$ cat src/rtl/instruction_fetch_unit_if.sv
// Fetch stage bus: instruction memory request/grant/response plus
// the valid/ready instruction hand-off towards decode.
interface instruction_fetch_unit_if;
    logic        imem_req;
    logic [31:0] imem_addr;
    logic        imem_gnt;
    logic        imem_rvalid;
    logic [31:0] imem_rdata;
    logic [31:0] Instruction;
    logic [31:0] PC;
    logic        Instr_Valid;
    logic        Instr_Ready;
    logic        Branch_Taken;
    logic [31:0] Branch_Target;
    logic        Misaligned;

    modport master (
        output imem_req, imem_addr,
        input  imem_gnt, imem_rvalid, imem_rdata,
        output Instruction, PC, Instr_Valid, Misaligned,
        input  Instr_Ready, Branch_Taken, Branch_Target
    );

    modport slave (
        input  imem_req, imem_addr,
        output imem_gnt, imem_rvalid, imem_rdata,
        input  Instruction, PC, Instr_Valid, Misaligned,
        output Instr_Ready, Branch_Taken, Branch_Target
    );
endinterface

$ cat src/rtl/instruction_fetch_unit.sv
// Instruction fetch stage: owns the PC, fetches one word at a time
// and hands it downstream over a valid/ready handshake.
module instruction_fetch_unit #(
    parameter logic [31:0] RESET_PC = 32'h0000_0000
) (
    input  logic clk,
    input  logic reset,
    instruction_fetch_unit_if.master bus
);
    typedef enum logic [1:0] {
        IDLE,
        REQ,
        WAIT,
        HOLD
    } state_t;

    state_t      state;
    state_t      state_nxt;
    logic [31:0] pc_q;
    logic [31:0] instr_q;
    logic        mis_q;
    logic        accept;
    logic        capture;
    logic        req;
    logic        valid;

    assign accept  = (state == HOLD) && bus.Instr_Ready;
    assign capture = (state == WAIT) && bus.imem_rvalid;

    always_ff @(posedge clk or posedge reset) begin
        if (reset) state <= IDLE;
        else       state <= state_nxt;
    end

    always_comb begin
        state_nxt = state;
        req       = 1'b0;
        valid     = 1'b0;
        unique case (state)
            IDLE: state_nxt = REQ;
            REQ: begin
                req = 1'b1;
                if (bus.imem_gnt) state_nxt = WAIT;
            end
            WAIT: begin
                if (bus.imem_rvalid) state_nxt = HOLD;
            end
            HOLD: begin
                valid = 1'b1;
                if (bus.Instr_Ready) state_nxt = REQ;
            end
            default: state_nxt = IDLE;
        endcase
    end

    // Taken targets are forced word-aligned; a dropped low bit is flagged.
    always_ff @(posedge clk or posedge reset) begin
        if (reset) begin
            pc_q  <= RESET_PC;
            mis_q <= 1'b0;
        end else if (accept) begin
            if (bus.Branch_Taken) begin
                pc_q <= {bus.Branch_Target[31:2], 2'b00};
                if (|bus.Branch_Target[1:0]) mis_q <= 1'b1;
            end else begin
                pc_q <= pc_q + 32'd4;
            end
        end
    end

    always_ff @(posedge clk or posedge reset) begin
        if (reset)        instr_q <= 32'h0000_0013;
        else if (capture) instr_q <= bus.imem_rdata;
    end

    assign bus.imem_req    = req;
    assign bus.imem_addr   = pc_q;
    assign bus.Instruction = instr_q;
    assign bus.PC          = pc_q;
    assign bus.Instr_Valid = valid;
    assign bus.Misaligned  = mis_q;
endmodule
$ cat src/flat_wrapper.sv
// flat-port wrapper written by rule: the top's interface ports become plain ports
module instruction_fetch_unit_flat 
#(
    parameter logic [31:0] RESET_PC = 32'h0000_0000
)
  (clk, reset, bus_imem_req, bus_imem_addr, bus_imem_gnt, bus_imem_rvalid, bus_imem_rdata, bus_Instruction, bus_PC, bus_Instr_Valid, bus_Misaligned, bus_Instr_Ready, bus_Branch_Taken, bus_Branch_Target);
  instruction_fetch_unit_if bus_i ();
  input  logic clk;
  input  logic reset;
  output wire logic [$bits(bus_i.imem_req)-1:0] bus_imem_req;
  output wire logic [$bits(bus_i.imem_addr)-1:0] bus_imem_addr;
  input wire logic [$bits(bus_i.imem_gnt)-1:0] bus_imem_gnt;
  input wire logic [$bits(bus_i.imem_rvalid)-1:0] bus_imem_rvalid;
  input wire logic [$bits(bus_i.imem_rdata)-1:0] bus_imem_rdata;
  output wire logic [$bits(bus_i.Instruction)-1:0] bus_Instruction;
  output wire logic [$bits(bus_i.PC)-1:0] bus_PC;
  output wire logic [$bits(bus_i.Instr_Valid)-1:0] bus_Instr_Valid;
  output wire logic [$bits(bus_i.Misaligned)-1:0] bus_Misaligned;
  input wire logic [$bits(bus_i.Instr_Ready)-1:0] bus_Instr_Ready;
  input wire logic [$bits(bus_i.Branch_Taken)-1:0] bus_Branch_Taken;
  input wire logic [$bits(bus_i.Branch_Target)-1:0] bus_Branch_Target;
  assign bus_imem_req = bus_i.imem_req;
  assign bus_imem_addr = bus_i.imem_addr;
  assign bus_i.imem_gnt = bus_imem_gnt;
  assign bus_i.imem_rvalid = bus_imem_rvalid;
  assign bus_i.imem_rdata = bus_imem_rdata;
  assign bus_Instruction = bus_i.Instruction;
  assign bus_PC = bus_i.PC;
  assign bus_Instr_Valid = bus_i.Instr_Valid;
  assign bus_Misaligned = bus_i.Misaligned;
  assign bus_i.Instr_Ready = bus_Instr_Ready;
  assign bus_i.Branch_Taken = bus_Branch_Taken;
  assign bus_i.Branch_Target = bus_Branch_Target;
  instruction_fetch_unit #(.RESET_PC(RESET_PC)) u_core (.clk(clk), .reset(reset), .bus(bus_i));
endmodule
$ cat config.mk
export PLATFORM = asap7
export DESIGN_NAME = instruction_fetch_unit_flat
export DESIGN_NICKNAME = d
export VERILOG_FILES = /design/src/rtl/instruction_fetch_unit_if.sv /design/src/rtl/instruction_fetch_unit.sv /design/src/flat_wrapper.sv
export SDC_FILE = /design/constraint.sdc
export NUM_CORES = 1
export LEC_CHECK = 0
export BUFFER_PORTS_ARGS = -buffer_cell BUFx2_ASAP7_75t_R
export CORE_ASPECT_RATIO = 0.7
export CORE_MARGIN = 1.5
export CORE_UTILIZATION = 30
export CORNER = TC
export DETAILED_ROUTE_END_ITERATION = 10
export PLACE_DENSITY = 0.66
export SLEW_MARGIN = 0
export SYNTH_ARGS = -nofsm -noshare
export SYNTH_HDL_FRONTEND = slang
export SYNTH_SLANG_ARGS = --single-unit
$ cat constraint.sdc
# times in ps, capacitances in fF
create_clock -name clk -period 490 [get_ports clk]
set_clock_uncertainty 5 [all_clocks]
set_input_delay 49 -clock clk [delete_from_list [all_inputs] [get_ports clk]]
set_output_delay 49 -clock clk [all_outputs]
set_load 1 [all_outputs]
==> results of run 1 <==
[registers in the layout (all words and copies together), names as in the netlist]
name / flops
u_core.bus.Misaligned: 1
u_core.state: 2
u_core.bus.PC: 30
u_core.bus.Instruction: 32
[power groups by stage]
stage,registers [mW],clock network (mW),logic (mW)
floorplan,0.330,0,0.304
global route,0.341,0.124,0.454
CTS,0.335,0.119,0.431
finish,0.335,0.116,0.426
global placement,0.336,0,0.422
detailed placement,0.339,0,0.424
[worst max-delay path, stage by stage (launching register included)]
cell and delay [ps]:
DFFASRHQNx1 74, OR4x1 57, OR3x1 68, OR4x1 74
OR5x1 52, OA211x2 36
[layer usage]
layer / up-vias / GRT usage [%] / share of wire [%]
M1: 1801 / - / -
M2: 2552 / 16.3 / 39
M3: 395 / 11.2 / 41
M4: 83 / 3.28 / 15
M5: 0 / 2.09 / 4.9
M6: 0 / 0 / 0
M7: - / 0 / 0
[layout by cell type, fill, tap and decap left out, drive strengths merged]
cell type,instances
OAI21,6
TIEHI,65
NAND2,38
AND2,9
OR3,24
AOI211,3
OA21,44
OR5,5
TIELO,4
OR4,12
AOI22,5
DFFASRHQN,65
AND3,7
NOR3,2
AO21,24
AOI21,6
INV,78
OA211,11
AND4,2
AO32,12
OAI22,7
AO22,5
OR2,5
NOR2,7
BUF,216
[final cells by class]
cell class | instances | area (sq um) | share of cell area [%]
Sequential cell | 65 | 24.6 | 33.3
Multi-Input combinational cell | 234 | 23.8 | 32.2
Timing Repair Buffer | 205 | 15.1 | 20.5
Inverter | 73 | 3.22 | 4.36
Tie cell | 69 | 3.02 | 4.08
Tap cell | 82 | 2.39 | 3.23
Clock buffer | 11 | 1.30 | 1.75
Clock inverter | 5 | 0.452 | 0.611
[worst paths after layout]
check	endpoint	startpoint	slack, ps	depth (start not counted)
worst max-delay path	u_core.bus.PC[30]	u_core.bus.PC[12]	114	5
worst max register to register	u_core.bus.PC[30]	u_core.bus.PC[12]	114	5
worst min register to register	u_core.bus.PC[18]	u_core.bus.PC[18]	57	1
max in group asynchronous	u_core.bus.PC[24]	reset	342	3
min in group asynchronous	u_core.bus.Instruction[3]	reset	11	2
worst min-delay path	u_core.bus.PC[28]	bus_Branch_Target[28]	3	3
[metrics by stage]
step / instances / util [%]
floorplan: 502 / -
global placement: 692 / 38.5
detailed placement: 692 / 38.5
CTS: 741 / 40.8
global route: 744 / 41.0
finish: 744 / 41.0
[cell families after synthesis]
| logic type | after synthesis |
|---|---|
| AND/OR/NAND/NOR | 111 |
| flip-flops | 65 |
| AO/OA/AOI/OAI | 123 |
| buffers and inverters | 134 |
| other | 2 |
==> impl_metrics.tcl, run 1 <==
set metrics [dict create \
    outcome "complete, no violations" \
    power_mw 0.878 \
    synthCells 435 \
    syn_to_final_growth_pct 31.5 \
    grt_max_degree 65 \
    drt_first_pass_iters 2 \
    cts-root-buf "BUFx4" \
    synthFlopType "DFFASRHQNx1" \
    synth_cell_types 27 \
    finalCritPeriodShare_pct 76.7 \
    htreeDepth 3 \
    power.share.clock_pct 13.3 \
    stdcell_area_sq_um 74.0 \
    io_pins 169 \
    yosysTopAreaCell "DFFASRHQNx1" \
    setup_viol 0 \
    cts_tree "done" \
    synth_comb_area_leader "compound AO/OA/AOI/OAI gates" \
    routabilityCongestion 0.527 \
    yosys-top-cells-count "73 x INVx1, 65 x DFFASRHQNx1, 59 x BUFx2" \
    clock_latency_ps 64 \
    die_x_microns 19.4 \
    synth_area_sq_um 56.3 \
    synth_seq_cells 65 \
    ctsResizeCount 0 \
    crit_required_ps 543 \
    seqPwrFrac_pct 38.2 \
    finalSetupTns_ps 0 \
    port_buffers 164 \
    dr.first_iter.drc_count 99 \
    p_per_area_nw_per_um2 11900 \
    switching_share_pct 38.2 \
    path_max_fanout 15 \
    synth_xor_area_share_pct 0 \
    synth_area_leaders "DFFASRHQNx1 44%, OA21x2 8.0%, BUFx2 7.6%" \
    comb_power_share_pct 48.6 \
    grt_usage_pct 6.63 \
    cts_buffers 9 \
    drc_errors 0 \
    worstMarginPinSlew_ps 209 \
    rsz0062_at_grt "false" \
    cts.clk_slew.worst_paths_ps 23 \
    yosys.area_share.simple_pct 18.1 \
    synth_compound_area_share_pct 24.2 \
    drv_slew 0 \
    hold_viol 0 \
    hp-class "input port to flip-flop" \
    vias 4831 \
    post_dp_cell_area_sq_um 69.6 \
    post-route-min-period_ps 376 \
    die_area_sq_um 280 \
    wl_microns 1560 \
    maxCapViolCount 0 \
    core_area_sq_um 181 \
    crit_path_end_kind "flip-flop" \
    first_global_vias 4484 \
    grt_first_pass_wirelength_microns 2410 \
    post-cts-setup-buffers 0 \
    start_util_pct 31.2 \
    overflow 0 \
    yosys.area_share.adder_pct 0 \
    crit_path_start_kind "flip-flop" \
    hpwlAfterDp_microns 1150 \
    rows 41 \
    max_freq_ghz 2.66 \
    relSlewSlack_pct 34.8 \
    antennaDiodeCount 0 \
    hold_buffers 33 \
    m4_length_microns 230 \
    ys_seq_area_share_pct 43.8 \
    drive_above_1_share_pct 44.1 \
    cts.sinks 65 \
    m3_length_microns 637 \
    fin_ws_ps 114 \
    drt.antenna.violating_nets 0 \
    crit_type "flip-flop to flip-flop" \
    synth_top_area_share_pct 43.8 \
    drt-m2-wl_microns 615 \
    synthArstFlopShare_pct 100 \
    wire_per_inst_microns 2.09 \
    arrival_ps 429 \
    clockBufferDepth 2 \
    switching_power_mw 0.336 \
    avgSynthCellArea_sq_um 0.129 \
    leakage_nw 50.1 \
    worst_ir_drop_vdd_uv 4020 \
    fill_cells 918 \
    fin_nets 727 \
    p_int_mw 0.542 \
    viasPerCell 6.49 \
    synth.most_common_cell "INVx1" \
    yosysWarnings 1 \
    fin_hold_ws_ps 3.15 \
    die_h_microns 14.5 \
    place_ws_ps 121 \
]
Power figures use the tool's default switching activity.
==> run 2: changes to the inputs <==
==> constraint.sdc (replaced) <==
# times in ps, capacitances in fF
create_clock -name clk -period 380 [get_ports clk]
set_clock_uncertainty 5 [all_clocks]
set_input_delay 38 -clock clk [delete_from_list [all_inputs] [get_ports clk]]
set_output_delay 38 -clock clk [all_outputs]
set_load 1 [all_outputs]
==> run 2 against run 1 <==
  * Via count rose by 1.7%
  * Clock-buffer cell count rose by 2
  * Final area rose by 1.5%
  * Worst setup slack got worse by 69 ps
  * Global-route usage rose by 0.15 points
  * Combinational power rose by 30%
  * Critical path type unchanged
  * Largest cell class unchanged
  * Largest power group unchanged
==> impl_metrics.tcl, run 2 (synthesis results as in run 1) <==
set metrics [dict create \
    m4_length_microns 218 \
    multiInputGateArea_sq_um 23.8 \
    power_mw 1.15 \
    path_max_fanout 14 \
    leakage_nw 51.7 \
    cts_buffers 9 \
    die_area_sq_um 280 \
    cts.clk_slew.worst_paths_ps 22 \
    fin_nets 740 \
    wire_per_inst_microns 2.10 \
    switching_share_pct 37.5 \
    grt_first_pass_wirelength_microns 2450 \
    drt_first_pass_iters 3 \
    seqPwrFrac_pct 37.8 \
    switching_power_mw 0.429 \
    maxCapViolCount 0 \
    finalSetupTns_ps 0 \
    fin_ws_ps 44.8 \
    p_int_mw 0.716 \
    relSlewSlack_pct 48.2 \
    drc_errors 0 \
    clockBufferDepth 2 \
    m3_length_microns 674 \
    p_per_area_nw_per_um2 15300 \
    drt.antenna.violating_nets 0 \
    clock_latency_ps 63 \
    final_common_cell "BUFx2" \
    crit_path_end_kind "flip-flop" \
    core_area_sq_um 181 \
    htreeDepth 3 \
    die_x_microns 19.4 \
    fill_cells 943 \
    worst_ir_drop_vdd_uv 5560 \
    cts.sinks 65 \
    max_freq_ghz 2.98 \
    grt_usage_pct 6.78 \
    crit_type "flip-flop to flip-flop" \
    io_pins 169 \
    comb_power_share_pct 48.5 \
    crit_required_ps 432 \
    crit_path_start_kind "flip-flop" \
    instances_no_fill 757 \
    drt-m2-wl_microns 629 \
    worstMarginPinSlew_ps 166 \
    hp-class "input port to flip-flop" \
    setup_viol 0 \
    syn_to_final_growth_pct 33.4 \
    rows 41 \
    vias 4913 \
    layout_common_cells "209 x BUFx2, 71 x INVx1, 65 x DFFASRHQNx1, 65 x TIEHIx1, 44 x OA21x2" \
    drv_slew 0 \
    power.share.clock_pct 13.8 \
    cts-root-buf "BUFx4" \
    regArea_sq_um 24.6 \
    die_h_microns 14.5 \
    post-place-cells 697 \
    hold_viol 0 \
    outcome "complete, no violations" \
    ctsResizeCount 0 \
    arrival_ps 388 \
    port_buffers 164 \
    antennaDiodeCount 0 \
    dr.first_iter.drc_count 119 \
    drive_above_1_share_pct 45.2 \
    cts_tree "done" \
    grt_max_degree 65 \
    wl_microns 1590 \
    largest_reg_flops 32 \
    overflow 0 \
    rsz0062_at_grt "false" \
    first_global_vias 4498 \
    post-route-min-period_ps 335 \
    finalCritPeriodShare_pct 88.2 \
    routabilityCongestion 0.537 \
    start_util_pct 31.2 \
    hpwlAfterDp_microns 1160 \
    place_ws_ps 49.3 \
    post-cts-setup-buffers 0 \
    viasPerCell 6.49 \
]
-- run 2: changes by cell type in the layout (fill, tap and decap cells not counted) --
| cell | before | now |
|---|---|---|
| INVx5 | 1 | 0 |
| INVx6 | 1 | 0 |
| BUFx10 | 1 | 3 |
| BUFx2 | 200 | 209 |
| BUFx8 | 1 | 0 |
| BUFx3 | 3 | 8 |
-- run 2: final timing paths --
path                                            start                   endpoint  slack (ps)  depth (start not counted)
worst min register to register       u_core.bus.PC[8]           u_core.bus.PC[8]          57                          1
worst max-delay path                u_core.bus.PC[12]          u_core.bus.PC[21]          45                          6
worst min-delay path            bus_Branch_Target[27]          u_core.bus.PC[27]           3                          4
min in group asynchronous                       reset  u_core.bus.Instruction[3]           6                          2
max in group asynchronous                       reset          u_core.bus.PC[22]         261                          3
worst max register to register      u_core.bus.PC[12]          u_core.bus.PC[21]          45                          6
-- run 2: routing by layer --
| layer | track usage (%) | vias to the layer above | share of wire (%) |
|---|---|---|---|
| M4 | 3.52 | 78 | 14 |
| M2 | 16.3 | 2610 | 40 |
| M3 | 11.8 | 398 | 42 |
| M7 | 0 | - | 0 |
| M1 | - | 1827 | - |
| M5 | 1.99 | 0 | 4.3 |
| M6 | 0 | 0 | 0 |
-- run 2: power groups by stage --
stage	registers, mW	clock network [mW]	logic (mW)
floorplan	0.426	0	0.392
global placement	0.435	0	0.548
detailed placement	0.438	0	0.552
CTS	0.432	0.162	0.562
global route	0.439	0.169	0.590
finish	0.432	0.158	0.555
-- run 2: worst max-delay path, cell delays in order (launching register included) --
cell	delay [ps]
DFFASRHQNx1	74
OR4x1	57
OR3x1	39
BUFx3	32
OR5x1	56
OR3x1	31
OA211x2	35
-- run 2: per-stage QoR --
stage	util [%]	cell area [sq um]	hold slack, ps
after CTS	41.5	74.9	0.257
after global placement	38.8	70.0	48.3
after global routing	41.6	75.1	0.236
after detailed placement	38.8	70.0	49.0
final	41.6	75.1	3.01
after floorplan	-	59.2	29.3
-- run 2: repair_timing --
action | CTS | global route
endpoints found under the setup margin | 0 | 0
hold buffers | 42 | 2
endpoints found under the hold margin | 41 | 2
-- run 2: area by class of cell --
cell class | instances | share of cell area [%]
flip-flops and latches | 65 | 32.8
multi-input cells | 234 | 31.7
repair buffers | 218 | 21.5
inverters | 73 | 4.29
tie cells | 69 | 4.02
well taps | 82 | 3.19
clock buffers | 13 | 2.14
clock inverters | 3 | 0.311
==> run 3: changes to the inputs <==
--- a/config.mk
+++ b/config.mk
@@ -8,10 +8,10 @@
 export BUFFER_PORTS_ARGS = -buffer_cell BUFx2_ASAP7_75t_R
 export CORE_ASPECT_RATIO = 0.7
 export CORE_MARGIN = 1.5
-export CORE_UTILIZATION = 30
+export CORE_UTILIZATION = 49
 export CORNER = TC
 export DETAILED_ROUTE_END_ITERATION = 10
-export PLACE_DENSITY = 0.66
+export PLACE_DENSITY = 0.92
 export SLEW_MARGIN = 0
 export SYNTH_ARGS = -nofsm -noshare
 export SYNTH_HDL_FRONTEND = slang
==> constraint.sdc (replaced) <==
# times in ps, capacitances in fF
create_clock -name clk -period 369 [get_ports clk]
set_clock_uncertainty 5 [all_clocks]
set_input_delay 36.9 -clock clk [delete_from_list [all_inputs] [get_ports clk]]
set_output_delay 36.9 -clock clk [all_outputs]
set_load 1 [all_outputs]
==> run 3 against run 2 <==
  * Clock power is essentially flat
  * Clock-buffer cell count grew 1
  * First-iteration DRC count rose by 72%
==> impl_metrics.tcl, run 3 (synthesis results as in run 1) <==
set metrics [dict create \
    overflow 0 \
    htreeDepth 3 \
    post-place-cells 678 \
    timing.rr.start "u_core.bus.PC[5]" \
    instances_no_fill 736 \
    post-cts-setup-buffers 0 \
    comb_power_share_pct 48.4 \
    grt_max_degree 65 \
    drt.antenna.violating_nets 0 \
    relSlewSlack_pct 62.7 \
    die_area_sq_um 189 \
    path_cells "OR4x1 > OR3x1 > OR4x1 > OR5x1 > OA211x2" \
    die_h_microns 12.0 \
    leakage_nw 51.5 \
    viasPerCell 6.80 \
    clockBufferDepth 2 \
    start_util_pct 51.1 \
    dr.first_iter.drc_count 205 \
    layout_common_cells "208 x BUFx2, 71 x INVx1, 65 x DFFASRHQNx1, 65 x TIEHIx1, 44 x OA21x2" \
    cts.sinks 65 \
    post-route-min-period_ps 342 \
    die_x_microns 15.8 \
    cts_buffers 9 \
    path_buf_inv 0 \
    fin_util_pct 67.5 \
    hold_buffers 43 \
    crit_path_start_kind "flip-flop" \
    grt_first_pass_wirelength_microns 2300 \
    p_int_mw 0.740 \
    worst_ir_drop_vdd_uv 4080 \
    wl_microns 1490 \
    grt_usage_pct 9.45 \
    hpwlAfterDp_microns 1120 \
    clock_latency_ps 61 \
    path_delay_family "simple AND/OR/NAND/NOR gates" \
    slowest_stage "DFFASRHQNx1" \
    first_global_vias 4713 \
    crit_required_ps 419 \
    finalSetupTns_ps 0 \
    drt_first_pass_iters 4 \
    final_common_cell "BUFx2" \
    drv_slew 0 \
    crit_path_end_kind "flip-flop" \
    switching_power_mw 0.436 \
    vias 5006 \
    cpMostUsedCell "OR4x1" \
    path_max_fanout 7 \
    rows 32 \
    finalCritPeriodShare_pct 92.6 \
    min_from "bus_Branch_Target[27]" \
    io_pins 169 \
    outcome "complete, no violations" \
    cp_slowest_stage_delay_ps 79 \
    fin_nets 738 \
    seqPwrFrac_pct 38.2 \
    crit_type "flip-flop to flip-flop" \
    startpoint "u_core.bus.PC[5]" \
    maxCapViolCount 0 \
    switching_share_pct 37.1 \
    syn_to_final_growth_pct 32.2 \
    hold_viol 0 \
    setup_viol 0 \
    largest_reg_flops 32 \
    drc_errors 0 \
    power.share.clock_pct 13.4 \
    cts_tree "done" \
    worstMarginPinSlew_ps 119 \
    rsz0062_at_grt "false" \
    wire_per_inst_microns 2.02 \
    ctsResizeCount 0 \
    arrival_ps 392 \
    drive_above_1_share_pct 44.9 \
    cts.clk_slew.worst_paths_ps 21 \
    antennaDiodeCount 0 \
    port_buffers 164 \
    hp-class "input port to flip-flop" \
    max_freq_ghz 2.93 \
    cts-root-buf "BUFx4" \
    p_per_area_nw_per_um2 15800 \
    core_area_sq_um 110 \
    routabilityCongestion 0.612 \
]
[run 3: cell types whose count changed in the layout (fill, tap and decap cells not counted)]
cell    previous run  this run
INVx4              1         0
BUFx10             3         2
BUFx2            209       208
INVx3              2         1
BUFx8              0         2
BUFx3              8         7
[run 3: layout make-up]
| class | count | area (sq um) |
|---|---|---|
| Tie cell | 69 | 3.02 |
| Inverter | 73 | 3.22 |
| Fill cell | 523 | 35.7 |
| Clock buffer | 14 | 1.75 |
| Timing Repair Buffer | 216 | 16.0 |
| Multi-Input combinational cell | 234 | 23.8 |
| Clock inverter | 1 | 0.0729 |
| Sequential cell | 65 | 24.6 |
| Tap cell | 64 | 1.87 |
[run 3: path summary, 6_finish.rpt]
| kind | slack [ps] | end | cells after the start |
|---|---|---|---|
| worst max-delay path | 27 | u_core.bus.PC[30] | 5 |
| worst min-delay path | 4 | u_core.bus.PC[27] | 4 |
| worst max register to register | 27 | u_core.bus.PC[30] | 5 |
| worst min register to register | 60 | u_core.bus.PC[18] | 1 |
| max in group asynchronous | 258 | u_core.bus.PC[22] | 4 |
| min in group asynchronous | 7 | u_core.bus.Instruction[9] | 3 |
[run 3: metrics by stage]
stage	cell area, sq um	hold slack (ps)	setup slack [ps]	total power [mW]
global route	74.4	0.810	23.3	1.22
CTS	74.4	2.38	30.5	1.18
detailed placement	69.4	47.2	35.0	1.02
global placement	69.4	46.8	42.4	1.00
floorplan	59.2	28.2	48.5	0.842
finish	74.4	4.30	27.2	1.18
[run 3: worst reg2reg max path: cells and delay by family, from the launching register on]
family | cells | stage delay (ps)
and+or+nand+nor | 4 | 216
DFF | 1 | 79
AOI/OAI and AO/OA | 1 | 37
[run 3: per-layer routing]
layer / vias to the layer above / wire length, microns / track usage, % / share of wire [%]
M1: 1822 / - / - / -
M2: 2573 / 466 / 19.4 / 31
M3: 483 / 700 / 19.4 / 47
M4: 128 / 189 / 3.64 / 13
M5: 0 / 129 / 3.94 / 8.7
M6: 0 / 0 / 0 / 0
M7: - / 0 / 0 / 0
[run 3: power by group through the flow]
stage	registers (mW)	logic, mW	clock network (mW)
floorplan	0.438	0.403	0
global placement	0.447	0.555	0
detailed placement	0.453	0.563	0
CTS	0.447	0.573	0.160
global route	0.455	0.601	0.166
finish	0.449	0.569	0.158
